Note: the PDK is modified. The flow below ran on IHP SG13G2 with a modified .lib file, in which the cells' delays, pin capacitances and power were randomly rescaled. The results are therefore not those of the original IHP SG13G2. The other PDK files (.lef, .gds, wire RC) are unchanged.

### src/rtl/imem_loader.sv
// imem_loader: receives a framed byte image over the UART byte stream and
// writes it, one 32-bit little-endian word at a time, into instruction RAM.
// The frame is: 0xA5, N_lo, N_hi, 4*N payload bytes, then one XOR checksum byte.
// The CPU stays held in reset until a whole image has loaded and its
// checksum matches.
module imem_loader #(
  parameter int WIDTH   = 32,
  parameter int DEPTH   = 2048,
  parameter int TIMEOUT = 100000
) (
  input  logic             clk,
  input  logic             rst,
  input  logic [7:0]       rx_data,
  input  logic             rx_valid,
  output logic             rx_ready,
  input  logic             clear,
  output logic             mem_wen,
  output logic [WIDTH-1:0] mem_waddr,
  output logic [WIDTH-1:0] mem_wdata,
  output logic             cpu_hold,
  output logic             done,
  output logic             error
);

  localparam int TW = $clog2(TIMEOUT + 1);

  typedef enum logic [2:0] {
    ST_IDLE = 3'd0,
    ST_LEN0 = 3'd1,
    ST_LEN1 = 3'd2,
    ST_DATA = 3'd3,
    ST_CSUM = 3'd4,
    ST_DONE = 3'd5,
    ST_ERR  = 3'd6
  } state_t;

  state_t        state_r;
  state_t        state_s;
  logic          accept_s;
  logic          active_s;
  logic          tmo_hit_s;
  logic          word_done_s;
  logic [15:0]   n_s;
  logic [15:0]   n_r;
  logic [7:0]    n_lo_r;
  logic [15:0]   k_r;
  logic [1:0]    b_r;
  logic [7:0]    csum_r;
  logic [23:0]   word_r;
  logic [TW-1:0] tmo_r;

  // Running checksum step: XOR-accumulate one payload byte.
  function automatic logic [7:0] csum_step(input logic [7:0] acc, input logic [7:0] data);
    return acc ^ data;
  endfunction

  // Word count must be non-zero and must fit into the memory.
  function automatic logic len_ok(input logic [15:0] n);
    return (n != 16'd0) && ({1'b0, n} <= 17'(DEPTH));
  endfunction

  // Next-state decode, byte acceptance, idle timeout and write strobe.
  always_comb begin
    state_s     = state_r;
    accept_s    = rx_valid && rx_ready;
    n_s         = {rx_data, n_lo_r};
    active_s    = (state_r == ST_LEN0) || (state_r == ST_LEN1) ||
                  (state_r == ST_DATA) || (state_r == ST_CSUM);
    tmo_hit_s   = active_s && !accept_s && (tmo_r == TW'(TIMEOUT - 1));
    word_done_s = accept_s && (state_r == ST_DATA) && (b_r == 2'd3);
    case (state_r)
      ST_IDLE: begin
        if (accept_s && (rx_data == 8'hA5)) begin
          state_s = ST_LEN0;
        end else begin
          state_s = ST_IDLE;
        end
      end
      ST_LEN0: begin
        if (accept_s) begin
          state_s = ST_LEN1;
        end else if (tmo_hit_s) begin
          state_s = ST_ERR;
        end else begin
          state_s = ST_LEN0;
        end
      end
      ST_LEN1: begin
        if (accept_s) begin
          if (len_ok(n_s)) begin
            state_s = ST_DATA;
          end else begin
            state_s = ST_ERR;
          end
        end else if (tmo_hit_s) begin
          state_s = ST_ERR;
        end else begin
          state_s = ST_LEN1;
        end
      end
      ST_DATA: begin
        if (word_done_s && (k_r == (n_r - 16'd1))) begin
          state_s = ST_CSUM;
        end else if (tmo_hit_s) begin
          state_s = ST_ERR;
        end else begin
          state_s = ST_DATA;
        end
      end
      ST_CSUM: begin
        if (accept_s) begin
          if (rx_data == csum_r) begin
            state_s = ST_DONE;
          end else begin
            state_s = ST_ERR;
          end
        end else if (tmo_hit_s) begin
          state_s = ST_ERR;
        end else begin
          state_s = ST_CSUM;
        end
      end
      ST_DONE: begin
        if (clear) begin
          state_s = ST_IDLE;
        end else begin
          state_s = ST_DONE;
        end
      end
      ST_ERR: begin
        if (clear) begin
          state_s = ST_IDLE;
        end else begin
          state_s = ST_ERR;
        end
      end
      default: begin
        state_s = ST_IDLE;
      end
    endcase
  end

  // State register and status outputs, registered from the next state so they track it exactly.
  always_ff @(posedge clk) begin
    if (rst) begin
      state_r  <= ST_IDLE;
      rx_ready <= 1'b1;
      cpu_hold <= 1'b1;
      done     <= 1'b0;
      error    <= 1'b0;
    end else begin
      state_r  <= state_s;
      rx_ready <= (state_s != ST_DONE) && (state_s != ST_ERR);
      cpu_hold <= (state_s != ST_DONE);
      done     <= (state_s == ST_DONE);
      error    <= (state_s == ST_ERR);
    end
  end

  // Idle-cycle timer: cleared by any accepted byte, runs only while inside a frame.
  always_ff @(posedge clk) begin
    if (rst) begin
      tmo_r <= {TW{1'b0}};
    end else if (accept_s || !active_s) begin
      tmo_r <= {TW{1'b0}};
    end else begin
      tmo_r <= tmo_r + TW'(1);
    end
  end

  // Memory write port: one-cycle strobe; address and data hold between writes.
  always_ff @(posedge clk) begin
    if (rst) begin
      mem_wen   <= 1'b0;
      mem_waddr <= {WIDTH{1'b0}};
      mem_wdata <= {WIDTH{1'b0}};
    end else if (word_done_s) begin
      mem_wen   <= 1'b1;
      mem_waddr <= WIDTH'({k_r, 2'b00});
      mem_wdata <= WIDTH'({rx_data, word_r});
    end else begin
      mem_wen   <= 1'b0;
    end
  end

  // Frame datapath: length capture, word/byte indices, lane assembly and checksum.
  always_ff @(posedge clk) begin
    if (rst) begin
      n_lo_r <= 8'd0;
      n_r    <= 16'd0;
      k_r    <= 16'd0;
      b_r    <= 2'd0;
      csum_r <= 8'd0;
      word_r <= 24'd0;
    end else if (accept_s) begin
      case (state_r)
        ST_LEN0: begin
          n_lo_r <= rx_data;
        end
        ST_LEN1: begin
          n_r    <= n_s;
          k_r    <= 16'd0;
          b_r    <= 2'd0;
          csum_r <= 8'd0;
        end
        ST_DATA: begin
          csum_r <= csum_step(csum_r, rx_data);
          b_r    <= b_r + 2'd1;
          case (b_r)
            2'd0:    word_r[7:0]   <= rx_data;
            2'd1:    word_r[15:8]  <= rx_data;
            2'd2:    word_r[23:16] <= rx_data;
            default: k_r           <= k_r + 16'd1;
          endcase
        end
        default: begin
          n_lo_r <= n_lo_r;
        end
      endcase
    end else begin
      n_lo_r <= n_lo_r;
    end
  end

endmodule

### config.mk
export PLATFORM = ihp-sg13g2
export DESIGN_NAME = imem_loader
export DESIGN_NICKNAME = d
export VERILOG_FILES = /design/src/rtl/imem_loader.sv
export SDC_FILE = /design/constraint.sdc
export NUM_CORES = 1
export LEC_CHECK = 0
export ABC_AREA = 0
export BUFFER_PORTS_ARGS = -buffer_cell sg13g2_buf_2
export CORE_ASPECT_RATIO = 0.9
export CORE_MARGIN = 35
export CORE_UTILIZATION = 40
export CTS_CLUSTER_SIZE = 7
export DETAILED_ROUTE_END_ITERATION = 6
export GPL_TIMING_DRIVEN = 0
export LIB_FILES = /design/modified/sg13g2_stdcell_typ_1p20V_25C.lib
export PLACE_DENSITY = 0.62
export SETUP_SLACK_MARGIN = 0.15
export SYNTH_ARGS = -nofsm -noshare
export SYNTH_HDL_FRONTEND = slang
export SYNTH_SLANG_ARGS = --single-unit
### constraint.sdc
create_clock -name clk -period 1.4 [get_ports clk]
set_input_delay 0.28 -clock clk [delete_from_list [all_inputs] [get_ports clk]]
set_output_delay 0.28 -clock clk [all_outputs]
set_load 0.02 [all_outputs]
### ihp-sg13g2_excerpts/config.mk
# Some lines of ihp-sg13g2/config.mk
# A value set with ?= is a default, which the design's own settings replace.
export DONT_USE_CELLS += \
sg13g2_lgcp_1 \
sg13g2_sighold \
sg13g2_slgcp_1 \
sg13g2_dfrbp_2
export IO_PLACER_V ?= Metal2
export IO_PLACER_H ?= Metal3
export MIN_ROUTING_LAYER    ?= Metal2
export MAX_ROUTING_LAYER    ?= Metal5
### ihp-sg13g2_excerpts/tech.lef
# Some lines of ihp-sg13g2/lef/sg13g2_tech.lef
LAYER Metal2
  TYPE ROUTING ;
  DIRECTION VERTICAL ;
  PITCH 0.48 ;
  WIDTH 0.20 ;
END Metal2
LAYER Metal3
  TYPE ROUTING ;
  DIRECTION HORIZONTAL ;
  PITCH 0.42 ;
  WIDTH 0.20 ;
END Metal3
LAYER Metal4
  TYPE ROUTING ;
  DIRECTION VERTICAL ;
  PITCH 0.48 ;
  WIDTH 0.20 ;
END Metal4
LAYER Metal5
  TYPE ROUTING ;
  DIRECTION HORIZONTAL ;
  PITCH 0.42 ;
  WIDTH 0.20 ;
END Metal5
# Some lines of ihp-sg13g2/lef/sg13g2_stdcell.lef
SITE CoreSite
  CLASS CORE ;
  SIZE 0.48 BY 3.78 ;
END CoreSite
### ihp-sg13g2_excerpts/setRC.tcl
# Some lines of ihp-sg13g2/setRC.tcl
# kohm/um and pF/um, for estimates until the routed wires are extracted.
set_layer_rc -layer Metal2 -resistance 2.53519E-03 -capacitance 1.69121E-04
set_layer_rc -layer Metal3 -resistance 1.54329E-03 -capacitance 1.82832E-04
set_layer_rc -layer Metal4 -resistance 6.31424E-04 -capacitance 1.66454E-04
set_layer_rc -layer Metal5 -resistance 6.84051E-04 -capacitance 8.57431E-05
set_wire_rc -signal -resistance 2.07259E-03 -capacitance 1.73072E-04
set_wire_rc -clock -resistance 2.48603E-03 -capacitance 1.44812E-04
### ihp-sg13g2_excerpts/modified/cells.lib
/* modified .lib (not the original values) */
/* Excerpt of the modified library that the flow read. It holds, for a selection of cell families,
   the type with the most total area after synthesis (run 1). It also covers part of the worst setup
   path after synthesis (run 1). Delay tables are given for some arcs of that path, cut to the rows
   and columns near its slews and loads. Of an arc's conditions, only those that set its delay on
   the path are kept. The other tables are samples, cut to their first index points. Other cells,
   attributes and tables are omitted. */
/* /design/modified/sg13g2_stdcell_typ_1p20V_25C.lib (modified) */
library (sg13g2_stdcell_typ_1p20V_25C) {
  delay_model : table_lookup;
  capacitive_load_unit (1,pf);
  leakage_power_unit : "1pW";
  time_unit : "1ns";
  voltage_unit : "1V";
  input_threshold_pct_fall : 50;
  input_threshold_pct_rise : 50;
  nom_voltage : 1.2;
  output_threshold_pct_fall : 50;
  output_threshold_pct_rise : 50;
  slew_lower_threshold_pct_fall : 20;
  slew_lower_threshold_pct_rise : 20;
  slew_upper_threshold_pct_fall : 80;
  slew_upper_threshold_pct_rise : 80;
  power_lut_template (POWER_7x7ds1) {
    variable_1 : input_transition_time;
    variable_2 : total_output_net_capacitance;
  }
  lu_table_template (TIMING_DELAY_7x7ds1) {
    variable_1 : input_net_transition;
    variable_2 : total_output_net_capacitance;
  }
  power_lut_template (passive_POWER_7x1ds1) {
    variable_1 : input_transition_time;
  }
  cell (sg13g2_a21oi_1) {
    area : 9.072;
    cell_leakage_power : 50.3699;
    pin (Y) {
      direction : "output";
      function : "!((A1*A2)+B1)";
      timing () {
        related_pin : "A1";
        timing_sense : negative_unate;
        timing_type : combinational;
        cell_rise (TIMING_DELAY_7x7ds1) {
          index_1 ("0.0186, 0.0966, 0.174");
          index_2 ("0.001, 0.0234, 0.039");
          values ( \
            "0.0234551, 0.0893515, 0.134368", \
            "0.0363239, 0.105581, 0.15081", \
            "0.0433683, 0.119226, 0.16503" \
          );
        }
      }
      internal_power () {
        related_pin : "B1";
        rise_power (POWER_7x7ds1) {
          index_1 ("0.0186, 0.0966");
          index_2 ("0.001, 0.0234, 0.039");
          values ( \
            "0.00337331, 0.00404636, 0.00398427", \
            "0.0032839, 0.00367202, 0.00374426" \
          );
        }
      }
    }
    pin (A1) {
      direction : "input";
      capacitance : 0.00304406;
    }
    pin (A2) {
      direction : "input";
      capacitance : 0.00307998;
    }
    pin (B1) {
      direction : "input";
      capacitance : 0.00290707;
    }
  }
  cell (sg13g2_and2_1) {
    area : 9.072;
    cell_leakage_power : 61.9245;
    pin (X) {
      direction : "output";
      function : "(A*B)";
      timing () {
        related_pin : "B";
        timing_sense : positive_unate;
        timing_type : combinational;
        cell_rise (TIMING_DELAY_7x7ds1) {
          index_1 ("0.0186, 0.0966");
          index_2 ("0.001, 0.0234");
          values ( \
            "0.0432273, 0.0852213", \
            "0.062087, 0.104563" \
          );
        }
      }
    }
    pin (A) {
      direction : "input";
      capacitance : 0.00279682;
    }
    pin (B) {
      direction : "input";
      capacitance : 0.00278973;
    }
  }
  cell (sg13g2_and2_2) {
    area : 10.8864;
    pin (X) {
      direction : "output";
      function : "(A*B)";
      timing () {
        related_pin : "A";
        timing_sense : positive_unate;
        timing_type : combinational;
        cell_rise (TIMING_DELAY_7x7ds1) {
          index_1 ("0.0186, 0.0966, 0.174");
          index_2 ("0.001, 0.0468");
          values ( \
            "0.0500692, 0.0975433", \
            "0.0722496, 0.120237", \
            "0.0881249, 0.137274" \
          );
        }
      }
    }
    pin (A) {
      direction : "input";
      capacitance : 0.0027925;
    }
    pin (B) {
      direction : "input";
      capacitance : 0.00280854;
    }
  }
  cell (sg13g2_buf_1) {
    area : 7.2576;
    cell_leakage_power : 61.7775;
    pin (X) {
      direction : "output";
      function : "A";
    }
    pin (A) {
      direction : "input";
      capacitance : 0.00228602;
    }
  }
  cell (sg13g2_buf_8) {
    area : 23.5872;
    pin (X) {
      direction : "output";
      function : "A";
      timing () {
        related_pin : "A";
        timing_sense : positive_unate;
        timing_type : combinational;
        cell_rise (TIMING_DELAY_7x7ds1) {
          index_1 ("0.0186, 0.0966");
          index_2 ("0.001, 0.1872");
          values ( \
            "0.0430202, 0.0991075", \
            "0.0721324, 0.129125" \
          );
        }
      }
    }
    pin (A) {
      direction : "input";
      capacitance : 0.00865144;
    }
  }
  cell (sg13g2_dfrbpq_1) {
    area : 48.9888;
    cell_leakage_power : 239.943;
    pin (Q) {
      direction : "output";
      function : "IQ";
      timing () {
        related_pin : "CLK";
        timing_sense : non_unate;
        timing_type : rising_edge;
        cell_rise (TIMING_DELAY_7x7ds1) {
          index_1 ("0.0186, 0.0966, 0.174");
          index_2 ("0.001, 0.0234");
          values ( \
            "0.0969134, 0.137365", \
            "0.120207, 0.161015", \
            "0.136122, 0.176855" \
          );
        }
      }
    }
    pin (CLK) {
      direction : "input";
      capacitance : 0.00243732;
      internal_power () {
        rise_power (passive_POWER_7x1ds1) {
          index_1 ("0.0186, 0.0966");
          values ( \
            "0.0193319, 0.0186559" \
          );
        }
      }
    }
    pin (D) {
      direction : "input";
      capacitance : 0.00124927;
    }
    pin (RESET_B) {
      direction : "input";
      capacitance : 0.00447626;
    }
    ff (IQ,IQN) {
      clear : "RESET_B'";
      clocked_on : "CLK";
      next_state : "D";
    }
  }
  cell (sg13g2_inv_1) {
    area : 5.4432;
    cell_leakage_power : 37.1719;
    pin (Y) {
      direction : "output";
      function : "!(A)";
      timing () {
        related_pin : "A";
        timing_sense : negative_unate;
        timing_type : combinational;
        cell_rise (TIMING_DELAY_7x7ds1) {
          index_1 ("0.0186, 0.0966");
          index_2 ("0.001, 0.0234, 0.039");
          values ( \
            "0.0123388, 0.0509381, 0.0768822", \
            "0.0239, 0.0764274, 0.103405" \
          );
        }
      }
    }
    pin (A) {
      direction : "input";
      capacitance : 0.00235131;
    }
  }
  cell (sg13g2_mux2_1) {
    area : 18.144;
    cell_leakage_power : 110.853;
    pin (X) {
      direction : "output";
      function : "(!S*A0)+(S*A1)";
      timing () {
        related_pin : "A0";
        timing_sense : positive_unate;
        timing_type : combinational;
        cell_rise (TIMING_DELAY_7x7ds1) {
          index_1 ("0.0186, 0.0966, 0.174");
          index_2 ("0.001, 0.0234");
          values ( \
            "0.0427694, 0.0810001", \
            "0.0619949, 0.100406", \
            "0.0750777, 0.113972" \
          );
        }
      }
    }
    pin (A0) {
      direction : "input";
      capacitance : 0.00283616;
    }
    pin (A1) {
      direction : "input";
      capacitance : 0.0029423;
    }
    pin (S) {
      direction : "input";
      capacitance : 0.00515132;
    }
  }
  cell (sg13g2_nand2_1) {
    area : 7.2576;
    cell_leakage_power : 30.8733;
    pin (Y) {
      direction : "output";
      function : "!(A*B)";
      internal_power () {
        related_pin : "B";
        rise_power (POWER_7x7ds1) {
          index_1 ("0.0186, 0.0966, 0.174");
          index_2 ("0.001, 0.0234, 0.039");
          values ( \
            "0.00268541, 0.00288852, 0.00285454", \
            "0.0024754, 0.00270112, 0.00270827", \
            "0.00263556, 0.00261622, 0.00266731" \
          );
        }
      }
    }
    pin (A) {
      direction : "input";
      capacitance : 0.00357855;
    }
    pin (B) {
      direction : "input";
      capacitance : 0.00369287;
    }
  }
  cell (sg13g2_nand3_1) {
    area : 9.072;
    pin (Y) {
      direction : "output";
      function : "!(A*B*C)";
      timing () {
        related_pin : "C";
        timing_sense : negative_unate;
        timing_type : combinational;
        cell_fall (TIMING_DELAY_7x7ds1) {
          index_1 ("0.0186, 0.0966, 0.174");
          index_2 ("0.001, 0.0234");
          values ( \
            "0.0297186, 0.100107", \
            "0.0431043, 0.116357", \
            "0.0519423, 0.130095" \
          );
        }
      }
    }
    pin (A) {
      direction : "input";
      capacitance : 0.00357091;
    }
    pin (B) {
      direction : "input";
      capacitance : 0.00373177;
    }
    pin (C) {
      direction : "input";
      capacitance : 0.00369417;
    }
  }
  cell (sg13g2_nor2_1) {
    area : 7.2576;
    cell_leakage_power : 33.9986;
    pin (Y) {
      direction : "output";
      function : "!(A+B)";
    }
    pin (A) {
      direction : "input";
      capacitance : 0.00319271;
    }
    pin (B) {
      direction : "input";
      capacitance : 0.00306501;
    }
  }
  cell (sg13g2_nor2_2) {
    area : 10.8864;
    pin (Y) {
      direction : "output";
      function : "!(A+B)";
      timing () {
        related_pin : "B";
        timing_sense : negative_unate;
        timing_type : combinational;
        cell_rise (TIMING_DELAY_7x7ds1) {
          index_1 ("0.0186, 0.0966, 0.174");
          index_2 ("0.001, 0.0234, 0.039");
          values ( \
            "0.0267124, 0.0854128, 0.124678", \
            "0.044363, 0.114588, 0.154735", \
            "0.0534456, 0.138987, 0.182686" \
          );
        }
      }
    }
    pin (A) {
      direction : "input";
      capacitance : 0.00609349;
    }
    pin (B) {
      direction : "input";
      capacitance : 0.00588454;
    }
  }
  cell (sg13g2_nor4_2) {
    area : 21.7728;
    pin (Y) {
      direction : "output";
      function : "!(A+B+C+D)";
      timing () {
        related_pin : "A";
        timing_sense : negative_unate;
        timing_type : combinational;
        cell_rise (TIMING_DELAY_7x7ds1) {
          index_1 ("0.0186, 0.0966, 0.174");
          index_2 ("0.001, 0.0468");
          values ( \
            "0.0956354, 0.332058", \
            "0.117528, 0.354423", \
            "0.13185, 0.371222" \
          );
        }
      }
    }
    pin (A) {
      direction : "input";
      capacitance : 0.00604682;
    }
    pin (B) {
      direction : "input";
      capacitance : 0.00600302;
    }
    pin (C) {
      direction : "input";
      capacitance : 0.00595566;
    }
    pin (D) {
      direction : "input";
      capacitance : 0.00581067;
    }
  }
  cell (sg13g2_o21ai_1) {
    area : 9.072;
    cell_leakage_power : 81.0496;
    pin (Y) {
      direction : "output";
      function : "!((A1+A2)*B1)";
      timing () {
        related_pin : "A1";
        timing_sense : negative_unate;
        timing_type : combinational;
        cell_rise (TIMING_DELAY_7x7ds1) {
          index_1 ("0.0186, 0.0966, 0.174");
          index_2 ("0.001, 0.0234");
          values ( \
            "0.035426, 0.118522", \
            "0.0505346, 0.135697", \
            "0.0603585, 0.150395" \
          );
        }
      }
    }
    pin (A1) {
      direction : "input";
      capacitance : 0.00316926;
    }
    pin (A2) {
      direction : "input";
      capacitance : 0.00314016;
    }
    pin (B1) {
      direction : "input";
      capacitance : 0.00301705;
    }
  }
  cell (sg13g2_or4_1) {
    area : 14.5152;
    cell_leakage_power : 85.6352;
    pin (X) {
      direction : "output";
      function : "(A+B+C+D)";
      timing () {
        related_pin : "A";
        timing_sense : positive_unate;
        timing_type : combinational;
        cell_rise (TIMING_DELAY_7x7ds1) {
          index_1 ("0.0186, 0.0966");
          index_2 ("0.001, 0.0234, 0.039");
          values ( \
            "0.0330995, 0.0672236, 0.0888742", \
            "0.0542087, 0.0882578, 0.109916" \
          );
        }
      }
    }
    pin (A) {
      direction : "input";
      capacitance : 0.00282076;
    }
    pin (B) {
      direction : "input";
      capacitance : 0.00272189;
    }
    pin (C) {
      direction : "input";
      capacitance : 0.00268619;
    }
    pin (D) {
      direction : "input";
      capacitance : 0.0025967;
    }
  }
  cell (sg13g2_tiehi) {
    area : 7.2576;
    cell_leakage_power : 33.6783;
    pin (L_HI) {
      direction : "output";
      function : "1";
    }
  }
  cell (sg13g2_xor2_1) {
    area : 14.5152;
    cell_leakage_power : 101.649;
    pin (X) {
      direction : "output";
      function : "(A^B)";
      timing () {
        related_pin : "B";
        timing_sense : positive_unate;
        timing_type : combinational;
        when : "!A";
        cell_fall (TIMING_DELAY_7x7ds1) {
          index_1 ("0.0186, 0.0966");
          index_2 ("0.001, 0.0234");
          values ( \
            "0.0574848, 0.100732", \
            "0.0796464, 0.123919" \
          );
        }
      }
    }
    pin (A) {
      direction : "input";
      capacitance : 0.00557291;
    }
    pin (B) {
      direction : "input";
      capacitance : 0.00498154;
    }
  }
}
Results with the modified .lib:
## Yosys cells after proc, flatten, opt, wreduce, memory -nomap -nowiden

Index checks and enable logic that the tools add are counted.

- Add/subtract/negate cells: 4
- Order comparisons: 1
- Mux-type cells: 19
- Eq/ne operators: 18
- Reduce and logical (&&, ||, !) cells: 28
- Bitwise operators: 1

Operator list:

| cell | number |
|---|---|
| one-hot mux 16 bit (2 select lines) | 1 |
| two-way mux 3 bit | 10 |
| one-hot mux 3 bit (7 select lines) | 1 |
| adder 17 x 1 -> 17 bit, second input constant | 1 |
| equality test 17 bit, second input constant | 1 |
| adder 16 x 1 -> 16 bit, second input constant | 1 |
| equality test 16 bit | 1 |
| <= comparator 16 x 12 -> 1 bit, second input constant | 1 |
| two-way mux 16 bit | 1 |
| one-hot mux 8 bit (2 select lines) | 1 |
| nonzero test 16 bit | 1 |
| subtractor 16 x 1 -> 16 bit, second input constant | 1 |
| equality test 3 bit, second input constant | 5 |
| AND reduction 3 bit | 4 |
| logical AND 1 bit | 9 |
| equality test 8 bit | 1 |
| equality test 8 bit, second input constant | 1 |
| bitwise XOR 8 bit | 1 |
| equality test 3 x 2 -> 1 bit, second input constant | 2 |
| != test 3 bit, second input constant | 2 |
| AND reduction 2 bit | 3 |
| equality test 2 bit, second input constant | 2 |
| logical OR 1 bit | 4 |
| two-way mux 2 bit | 2 |
| 12 further kinds | 14 |

- Output and inout bits: 69
- Word-level logic and storage cells: 88
- Bits of input ports: 12
- Bits in registers: 147

## Depth between registers and ports, before layout

Gate-level depths: netlist (run 1).

- Word-level depth: 11
- Depth in mapped cells: 10
- Mapped depth without buffers: 8

## Least setup slack after synthesis (run 1)

OpenSTA, ideal clock, no wires.

- Path kind: input port to flip-flop
- Start point: in rx_valid
- End point: reg k_r[9]
- Data arrival time: 0.998 ns
- Cell stages on the path: 10
- Slack: 0.329 ns
- Buffers on the path: 2
- Setup time: 0.073 ns
- Required time: 1.327 ns
- Cell sequence: and2_2 -> buf_8 -> nand3_1 -> nor4_2 -> and3_1 -> and2_1 -> buf_8 -> nand3_1 -> xor2_1 -> nor2_2

- Word-level cells in the longest chain between the ends: 2

Ends and longest elaborated chain:

| element | line | text |
|---|---|---|
| start: declaration | 14 | `input logic rx_valid,` |
| logical AND 1 bit | 65 | `accept_s = rx_valid && rx_ready;` |
| AND reduction 3 bit (no line) | - |  |
| end signal: assignment | 213 | `default: k_r <= k_r + 16'd1;` |
| end: declaration | 46 | `logic [15:0] k_r;` |

Every way passes these cells.
A chain may end at the register's enable or synchronous reset.

## Final worst setup path (run 1)

- Start point: reg state_r[0]
- End point: reg k_r[14]

- Word-level cells in the longest chain between the ends: 3
- Elaborated cells on any way between the ends: 6
- Those cells by class: eq/ne: 3; mux: 1; reduce/logical: 2

Ends and longest elaborated chain:

| element | line | text |
|---|---|---|
| start: declaration | 37 | `state_t state_r;` |
| start signal: assignment | 152 | `state_r <= state_s;` |
| equality test 3 x 2 -> 1 bit | 196 | `case (state_r)` |
| != test 2 bit (no line) or nonzero test 2 bit (tied branches) | - |  |
| AND reduction 3 bit (no line) | - |  |

Parallel ways exist; a longest one is shown, timed or not.

## Use of the excerpt's cells after synthesis (run 1)

Instances and area:

| cell type | number | total area (sq um) |
|---|---|---|
| dfrbpq_1 | 147 | 7201.4 |
| nand2_1 | 204 | 1480.6 |
| a21oi_1 | 109 | 988.8 |
| nor2_1 | 70 | 508.0 |
| buf_1 | 64 | 464.5 |
| xor2_1 | 25 | 362.9 |
| o21ai_1 | 21 | 190.5 |
| nand3_1 | 13 | 117.9 |
| and2_1 | 11 | 99.8 |
| buf_8 | 4 | 94.3 |
| mux2_1 | 5 | 90.7 |
| inv_1 | 13 | 70.8 |
| nor4_2 | 2 | 43.5 |
| or4_1 | 2 | 29.0 |
| and2_2 | 2 | 21.8 |
| nor2_2 | 2 | 21.8 |
| tiehi | 1 | 7.3 |
| other types (20) | 153 | 1765.0 |
| all cells | 848 | 13558.6 |

## Worst setup path after synthesis (run 1), arc by arc

OpenSTA, ideal clock, no wires.

- Path kind: input port to flip-flop
- Arrival at the input port: 0.2800 ns

Arcs:

| cell type | pins | edge in and out | input slew (ns) | load (pF) | cell delay (ns) |
|---|---|---|---|---|---|
| and2_2 | A -> X | rise -> rise | 0.0000 | 0.0088 | 0.0528 |
| buf_8 | A -> X | rise -> rise | 0.0230 | 0.0215 | 0.0509 |
| nand3_1 | C -> Y | rise -> fall | 0.0188 | 0.0184 | 0.0844 |
| nor4_2 | A -> Y | fall -> rise | 0.0896 | 0.0116 | 0.1706 |
| and3_1 | C -> X | rise -> rise | 0.1378 | 0.0078 | 0.1015 |
| and2_1 | B -> X | rise -> rise | 0.0314 | 0.0088 | 0.0610 |
| buf_8 | A -> X | rise -> rise | 0.0304 | 0.0165 | 0.0521 |
| nand3_1 | C -> Y | rise -> fall | 0.0172 | 0.0049 | 0.0417 |
| xor2_1 | B -> X | fall -> fall | 0.0339 | 0.0057 | 0.0710 |
| nor2_2 | B -> Y | fall -> rise | 0.0405 | 0.0012 | 0.0323 |

- Data arrival time: 0.9983 ns
- Required time: 1.3270 ns
- Slack: 0.3287 ns

Results with the modified .lib:
==> results of run 1 <==
## worst max-delay path, cell delays in order, from the launching register on
cell      delay (ns)
dfrbpq_1        0.10
buf_4           0.06
buf_2           0.08
nand3b_1        0.10
nor2_1          0.07
buf_2           0.08
buf_2           0.10
nand2b_1        0.04
buf_2           0.08
buf_2           0.11
buf_1           0.08
buf_2           0.10
a21oi_1         0.04
o21ai_1         0.03
a21oi_1         0.03
## flip-flops by register name, indices dropped and copies added (netlist names), 2 cells and up
name and count:
mem_waddr 16, mem_wdata 32, csum_r 8, k_r 16, b_r 2, n_r 16
n_lo_r 8, tmo_r 17, word_r 24, state_r 3
## layout by cell type (no fill, tap or decap), types with 2 or more instances in the layout
cell type	Yosys	layout
nand2b_1	11	11
nor2_1	70	70
and4_1	6	6
buf_4	8	8
buf_8	4	37
a22oi_1	12	12
nor4_1	12	12
nor2_2	2	2
nor2b_1	25	25
dfrbpq_1	147	147
tielo	1	16
nor3_1	11	11
inv_1	13	13
xor2_1	25	25
buf_2	10	91
a21oi_1	109	109
or2_1	2	2
a221oi_1	3	3
and3_1	4	4
nand3_1	13	13
buf_16	0	16
nor4_2	2	2
nand4_1	10	10
buf_1	64	101
and2_2	2	2
o21ai_1	21	21
tiehi	1	147
nand2_1	204	204
nand3b_1	8	8
mux2_1	5	5
xnor2_1	23	23
and2_1	11	11
nor3_2	3	3
or4_1	2	2
## area by class of cell
class,count,area [um2],share of cell area (%)
Sequential cell,147,7201,41.78
Inverter,14,78.02,0.4527
Clock buffer,62,1622,9.411
Tie cell,163,1183,6.864
Multi-Input combinational cell,599,5499,31.91
Buffer,86,765.7,4.443
Timing Repair Buffer,105,885.4,5.137
## final timing paths
check                          start                    endpoint  slack (ns)  cells past startpoint
max            state_r[0]$_SDFF_PP0_        k_r[14]$_SDFFE_PP0P_        0.23                     14
min                       rx_data[3]      word_r[3]$_SDFFE_PP0P_        0.12                      3
max reg2reg    state_r[0]$_SDFF_PP0_        k_r[14]$_SDFFE_PP0P_        0.23                     14
min reg2reg  word_r[20]$_SDFFE_PP0P_  mem_wdata[20]$_SDFFE_PP0P_        0.16                      2
## power by group
group          internal, mW  switching [mW]
Sequential             9.96        0.000192
Clock                  3.76            1.44
Combinational        0.0559           0.167
## routing by layer
layer / GRT usage, % / up-vias
Metal1: - / 3406
Metal3: 10.50 / 66
Metal2: 13.27 / 2659
Metal5: 0 / -
Metal4: 0 / 2
## kinds of logic (layout without fill, tap and decap cells)
group / count (synthesis) / count (layout) / share of synthesized area (%)
xor gates and xnor gates: 48 / 48 / 5.139
and+or+nand+nor: 399 / 399 / 24.40
buffers and inverters: 100 / 267 / 6.223
DFF: 147 / 147 / 53.11
other: 2 / 163 / 0.1071
AOI/OAI and AO/OA: 146 / 146 / 10.07
muxes: 6 / 6 / 0.9501
## through the flow
stage | hold WS (ns) | power (mW) | std cells | util, %
final | 0.1216 | 15.39 | 1176 | 52.25
after CTS | 0.09555 | 15.43 | 1176 | 52.23
after global placement | 0.1612 | 10.22 | 1071 | 46.35
after global routing | 0.1005 | 15.68 | 1176 | 52.25
after detailed placement | 0.1618 | 10.24 | 1114 | 47.30
after floorplan | 0.1560 | 10.16 | 1009 | -
==> metrics.cfg, run 1 <==
[detailed_routing]
viasPerCell=5.215
wl_metal2_mm=14.12
wl_mm=28.22
wl_metal3_mm=13.66
wl_per_cell_um=23.99
final_antenna_net_count=0
drtPass1Iterations=4
vias=6133
drcViolationCount=0
highest_layer=Metal5
drtIter0Drc=172
route.metal4.wl_um=427

[logic_synthesis]
ys_ff_latch=147
synth.most_common_cell=nand2_1
netlist_area_um2=13560
synthDominantCellAreaShare_pct=53.11
netlist_top_cells_count=204 x nand2_1, 147 x dfrbpq_1, 109 x a21oi_1
synth.distinct_cells=37
synth_top_cell_by_area=dfrbpq_1
post_synth.cell_area_avg_um2=15.99
ys_seq_area_share_pct=53.11
synthTopCellsByArea=dfrbpq_1 53%, nand2_1 11%, a21oi_1 7.3%
ys_warn_count=1
synthFlopType=dfrbpq_1
synth_cells=848

[global_route]
grt_pass1_vias=6565
grt_max_degree=17
grt_use_total_pct=5.877
antenna_found_initial=0
overflow=0
grt_pass1_wl_mm=43.76

[timing]
slew_violations=0
drv_fanout=1
finalHoldViolCount=0
worst_pin_slew_ns=0.4740
slew_headroom_pct=81.10
rsz0062_at_grt=no
min_period_over_period_pct=83.91
setup_violations=0
setup-tns-final_ns=0
period_needed_ns=1.175
clock_skew_ns=0.01410
fmax_mhz=851.2
fin_ws_ns=0.2252

[placed_design]
place_area_um2=15600
gp_congestion=0.5041
dp_hpwl_mm=22.16
io_buffer_count=62
place_ws_ns=-0.002949

[cells_and_area]
fill_cells=1917
layout.nets=1177
antenna_cells=0
design_area_um2=17240
drive_gt1_share_pct=13.78
areaGrowthSynthToFinish_pct=27.11

[floorplan]
ioPinCount=81
die_y_um=244.7
die_w_um=264.1
row_count=45
core_um2=32990
n_tap_cell=0
start_util_pct=41.11
dieArea_um2=64610

[clock_tree]
clk_path_buf_depth=3
postCtsSetupRepairBufs=0
cts_hold_buf=0
cts_resized=2
h-tree-depth=5
cts_tree=done
cts_root_buf=buf_8
clock_sinks=147
cts_buffers=49
insertion_delay_ns=0.28
cts.clk_slew.worst_paths_ns=0.02

[setup_path]
worst_setup_path_end_kind=flop
arrival_ns=1.38
worstSetupPathType=flop to flop
cp.required_ns=1.60
cp-start-kind=flop
cp_max_fo=8

[power_and_ir_drop]
p_per_area_nw_per_um2=892.9
leakage_nw=600.2
ir_drop_mv=15.75

[outcome]
violations=max-fanout violations
status=finished with violations

[job]
drv_cap=0

[min_path]
hold_path.class=primary input to flop

Note: power is estimated with default switching activity, not from simulation.
==> run 2: changes to the inputs <==
- clock period: 1.4 -> 1.2 ns (I/O delays scaled with it)
Results with the modified .lib:
==> run 2 against run 1 <==
Effect of this change:
- the run still ends with max-fanout violations unresolved
- sequential power grew 16%
- cell area is 1.1% higher
- clock-buffer cell count is the same
- first-iteration DRC count up 34%
- die area did not move
- critical path depth stayed put
- via count is 1.3% higher
- worst hold slack got worse by 0.042 ns
- maximum frequency up 17%
- clock skew barely moved
- flip-flop and latch count unchanged
- power is 17% higher
- highest routed layer unchanged
==> metrics.cfg, run 2 (synthesis results as in run 1) <==
[outcome]
status=finished with violations
violations=max-fanout violations

[clock_tree]
cts_buffers=49  ; unchanged
clock_sinks=147  ; unchanged
clk_path_buf_depth=3  ; unchanged
insertion_delay_ns=0.28  ; about the same
cts.clk_slew.worst_paths_ns=0.02  ; about the same
h-tree-depth=5  ; unchanged
cts_tree=done
cts_root_buf=buf_8
cts_hold_buf=0  ; unchanged

[setup_path]
crit_path_top_delay_cell=dfrbpq_1
worstSetupPathType=flop to flop
cp-start-kind=flop
cp_cell_sequence=buf_4 > buf_8 > nand3b_1 > nor2_1 > buf_2 > buf_8 > nand2b_1 > buf_2 > buf_4 > buf_2 > buf_4 > a21oi_1 > o21ai_1 > a21oi_1
slowest_delay_ns=0.10  ; about the same
cp.required_ns=1.40  ; -0.20 ns
arrival_ns=1.20  ; -0.18 ns
rrSetupSlack_ns=0.20  ; -0.03 ns
cp_max_fo=8  ; unchanged
worst_setup_path_end_kind=flop
cp_top_family=buffers and inverters
critPathBufInv=8  ; unchanged

[timing]
setup_violations=0  ; unchanged
rsz0062_at_grt=no
drv_fanout=1  ; unchanged
clock_skew_ns=0.01392  ; -0.0001761 ns
period_needed_ns=1.001  ; -0.1737 ns
setup-tns-final_ns=0  ; unchanged
slew_headroom_pct=80.82  ; -0.28 points
finalHoldViolCount=0  ; unchanged
worst_pin_slew_ns=0.4810  ; +0.006965 ns
min_period_over_period_pct=83.43  ; -0.49 points
slew_violations=0  ; unchanged
fmax_mhz=998.9  ; +17%

[cells_and_area]
final_cells=1182  ; +0.51%
drive_gt1_share_pct=15.40  ; +1.6 points
largest_register_ffs=32  ; unchanged
layout_common_cells=204 x nand2_1, 147 x dfrbpq_1, 147 x tiehi
layout_commonest_cell=nand2_1
layout.nets=1183  ; +0.51%
areaGrowthSynthToFinish_pct=28.49
antenna_cells=0  ; unchanged
reg.largest.list=mem_wdata: 32 flops, word_r: 24 flops, tmo_r: 17 flops
largest-register=mem_wdata

[detailed_routing]
viasPerCell=5.257  ; +0.81%
final_antenna_net_count=0  ; unchanged
drtIter0Drc=230  ; +34%
wl_mm=28.30  ; +0.29%
vias=6214  ; +1.3%
wl_per_cell_um=23.94  ; -0.21%
drcViolationCount=0  ; unchanged
drtPass1Iterations=4  ; unchanged

[global_route]
grt_pass1_vias=6578  ; +0.20%
grt_pass1_wl_mm=43.80  ; about the same
antenna_found_initial=0  ; unchanged
overflow=0  ; unchanged
grt_use_total_pct=5.881  ; about the same
grt_max_degree=17  ; unchanged

[power_and_ir_drop]
p_per_area_nw_per_um2=1031  ; +15%
leakage_nw=596.9  ; -0.56%
ir_drop_mv=18.37  ; +17%

[floorplan]
dieArea_um2=64610  ; unchanged
die_y_um=244.7  ; unchanged
die_w_um=264.1  ; unchanged
n_tap_cell=0  ; unchanged
start_util_pct=41.11  ; unchanged
core_um2=32990  ; unchanged
row_count=45  ; unchanged
ioPinCount=81  ; unchanged

[placed_design]
dp_hpwl_mm=22.16  ; unchanged
gp_congestion=0.5041  ; unchanged
io_buffer_count=62  ; unchanged
dp.cells=1114  ; unchanged

[min_path]
hold_path.class=primary input to flop

[job]
drv_cap=0  ; unchanged

run 2: changes by cell type in the layout (fill, tap and decap cells not counted), moves of 2 or more:
| cell | delta |
|---|---|
| buf_1 | -9 |
| buf_8 | +4 |
| buf_2 | +6 |
| nor3_1 | -2 |
| buf_4 | +5 |
| nor3_2 | +2 |
run 2: worst min-delay path: stages:
cell	delay [ns]
buf_2	0.05
nand2_1	0.02
a21oi_1	0.02
run 2: report_power, final:
part / internal, mW / total [mW] / switching (mW)
Clock: 4.39 / 6.07 / 1.68
Combinational: 0.0665 / 0.260 / 0.194
Sequential: 11.6 / 11.6 / 0.000223
Total: 16.1 / 18.0 / 1.87
run 2: final timing paths:
path                                               from                         end  cells past startpoint
worst max-delay path              state_r[0]$_SDFF_PP0_        k_r[14]$_SDFFE_PP0P_                     14
worst min-delay path                         rx_data[3]      word_r[3]$_SDFFE_PP0P_                      3
worst max register to register    state_r[0]$_SDFF_PP0_        k_r[14]$_SDFFE_PP0P_                     14
worst min register to register  word_r[20]$_SDFFE_PP0P_  mem_wdata[20]$_SDFFE_PP0P_                      2
run 2: cell type report:
class | count | area, um2
inverters | 14 | 78.02
clock buffers | 62 | 1622
fillers | 1903 | 15560
tie cells | 163 | 1183
flip-flops and latches | 147 | 7201
repair buffers | 111 | 1022
multi-input cells | 599 | 5530
plain buffers | 86 | 785.6
run 2: what timing repair did:
item,CTS,global route
pin swaps,2,4
setup buffers,3,3
endpoints found under the setup margin,75,80
resized for setup,13,22
run 2: metal layers:
metal   global-route usage [%]  vias up  wire length [um]
Metal5                       0        -                41
Metal4                       0        7               541
Metal3                   10.51      102             13650
Metal2                   13.27     2693             14060
Metal1                       -     3412                 -
run 2: through the flow:
step	hold WS, ns	total power, mW	utilization [%]	area (um2)	setup slack, ns
after global placement	0.1612	11.92	46.35	15290	-0.05203
final	0.08007	17.95	52.82	17420	0.1989
after CTS	0.05555	18.01	52.41	17290	0.1217
after detailed placement	0.1618	11.94	47.30	15600	-0.1629
after global routing	0.06052	18.30	52.82	17420	0.1546
after floorplan	0.1560	11.86	-	14730	0.1687
==> run 3: changes to the inputs <==
- PLACE_DENSITY: 0.62 -> 0.64
- clock period: 1.2 -> 0.8 ns (I/O delays scaled with it)
Results with the modified .lib:
==> run 3 against run 2 <==
Effect of this change:
- the flow finishes with violations (max-fanout violations, negative setup slack)
- power increased by 51%
- critical path depth down 4
- worst hold slack improved by 0.0080 ns
- via count increased by 13%
- critical path type unchanged
- critical endpoint is now error$_SDFF_PP0_
==> metrics.cfg, run 3 (synthesis results as in run 1) <==
[cells_and_area]
final_cells=1319  ; +12%
drive_gt1_share_pct=38.51  ; +23 points
largest-register=mem_wdata
largest_register_ffs=32  ; unchanged
reg.largest.list=mem_wdata: 32 flops, word_r: 24 flops, tmo_r: 17 flops
layout_commonest_cell=buf_1
design_area_um2=21890  ; +26%
layout.nets=1319  ; +11%
layout_common_cells=148 x buf_1, 147 x tiehi, 131 x buf_8
final_util_pct=66.36  ; +14 points
fill_cells=1553  ; -18%
antenna_cells=0  ; unchanged
areaGrowthSynthToFinish_pct=61.45

[floorplan]
core_um2=32990  ; unchanged
n_tap_cell=0  ; unchanged
die_w_um=264.1  ; unchanged
dieArea_um2=64610  ; unchanged
row_count=45  ; unchanged
die_y_um=244.7  ; unchanged
start_util_pct=41.11  ; unchanged
ioPinCount=81  ; unchanged

[timing]
period_needed_ns=0.9952  ; -0.005923 ns
rsz0062_at_grt=yes
drv_fanout=1  ; unchanged
setup_violations=124  ; +124
min_period_over_period_pct=124.4  ; +41 points
slew_headroom_pct=89.86  ; +9.0 points
timing.hold.ws_ns=0.08802  ; +0.007956 ns
fmax_mhz=1005  ; +0.60%
fin_ws_ns=-0.1952  ; -0.3941 ns
clock_skew_ns=0.008534  ; -0.005387 ns
setup-tns-final_ns=-9.466  ; -9.466 ns
finalHoldViolCount=0  ; unchanged
worst_pin_slew_ns=0.2543  ; -0.2267 ns
slew_violations=0  ; unchanged

[clock_tree]
insertion_delay_ns=0.28  ; about the same
clk_path_buf_depth=3  ; unchanged
h-tree-depth=5  ; unchanged
clock_sinks=147  ; unchanged
cts_root_buf=buf_8
cts_tree=done
cts.clk_slew.worst_paths_ns=0.02  ; about the same
cts_buffers=49  ; unchanged

[placed_design]
dp_hpwl_mm=22.41  ; +1.1%
gp_congestion=0.4880  ; -3.2%
io_buffer_count=62  ; unchanged
place_area_um2=16180  ; +3.7%
place_ws_ns=-0.6537  ; -0.4908 ns
dp.cells=1114  ; unchanged

[setup_path]
worstSetupPathType=flop to flop
slowest_delay_ns=0.17  ; +0.07 ns
cp_cell_sequence=buf_8 > nor4_2 > buf_1 > nand2b_1 > mux2_1 > a21oi_1 > and4_2 > a21o_1 > and2_2 > and2_1
crit_path_top_delay_cell=nor4_2
worst_setup_path_end_kind=flop
cp-start-kind=flop
cp.required_ns=1.00  ; -0.40 ns
arrival_ns=1.19  ; about the same
cp_max_fo=4  ; -4

[detailed_routing]
wl_mm=33.28  ; +18%
drcViolationCount=0  ; unchanged
final_antenna_net_count=0  ; unchanged
viasPerCell=5.303  ; +0.88%
wl_per_cell_um=25.23  ; +5.4%
vias=6995  ; +13%
drtIter0Drc=285  ; +24%
drtPass1Iterations=4  ; unchanged

[global_route]
grt_use_total_pct=6.587  ; +0.71 points
grt_pass1_wl_mm=48.74  ; +11%
grt_pass1_vias=7071  ; +7.5%
grt_max_degree=17  ; unchanged
overflow=0  ; unchanged
antenna_found_initial=0  ; unchanged

[min_path]
hold_path.class=primary input to flop

[power_and_ir_drop]
power_mw=27.06  ; +51%
leakage_nw=500.3  ; -16%
ir_drop_mv=36.29  ; +98%
p_per_area_nw_per_um2=1236  ; +20%

[outcome]
status=finished with violations
violations=max-fanout violations, negative setup slack

[job]
drv_cap=0  ; unchanged

==> run 3: routing by layer <==
layer | GRT usage, % | wire [um] | part of all wire (%)
Metal4 | 0.1207 | 1247 | 3.7
Metal5 | 0 | 49 | 0.15
Metal3 | 10.77 | 14230 | 43
Metal2 | 16.02 | 17750 | 53
==> run 3: cell type report <==
| class | instances | area (um2) | area share [%] |
|---|---|---|---|
| multi-input cells | 599 | 6347 | 28.99 |
| tie cells | 163 | 1183 | 5.404 |
| clock buffers | 63 | 1629 | 7.443 |
| inverters | 14 | 92.53 | 0.4227 |
| plain buffers | 86 | 1364 | 6.233 |
| flip-flops and latches | 147 | 7287 | 33.29 |
| repair buffers | 247 | 3988 | 18.22 |
==> run 3: final timing paths <==
check / start / to / slack (ns) / cells past startpoint
worst max register to register: n_r[0]$_SDFFE_PP0P_ / error$_SDFF_PP0_ / -0.20 / 10
worst min-delay path: rx_data[1] / csum_r[1]$_SDFFE_PP0P_ / 0.09 / 4
worst max-delay path: n_r[0]$_SDFFE_PP0P_ / error$_SDFF_PP0_ / -0.20 / 10
worst min register to register: word_r[20]$_SDFFE_PP0P_ / word_r[20]$_SDFFE_PP0P_ / 0.17 / 2
==> run 3: critical path, delay by kind of cell (launching register included) <==
kind / cells / cell delay (ns)
flops: 1 / 0.11
mux: 1 / 0.08
compound gates: 2 / 0.11
simple gates: 5 / 0.49
buf+inv: 2 / 0.14
==> run 3: what timing repair did <==
action                                  4_1_cts  5_1_grt
gates resized for setup                     341       91
endpoints found under the setup margin      181      198
hold buffers                                  1        0
hold endpoints to repair                      1        0
setup buffers                                93       48
gates cloned                                  0        0
pin swaps                                    81       52
==> run 3: power breakdown <==
group          switching, mW  total (mW)  internal, mW
Sequential          0.000355        17.5          17.5
Combinational          0.334       0.465         0.131
Clock                   2.53        9.14          6.60
Total                   2.87        27.1          24.2
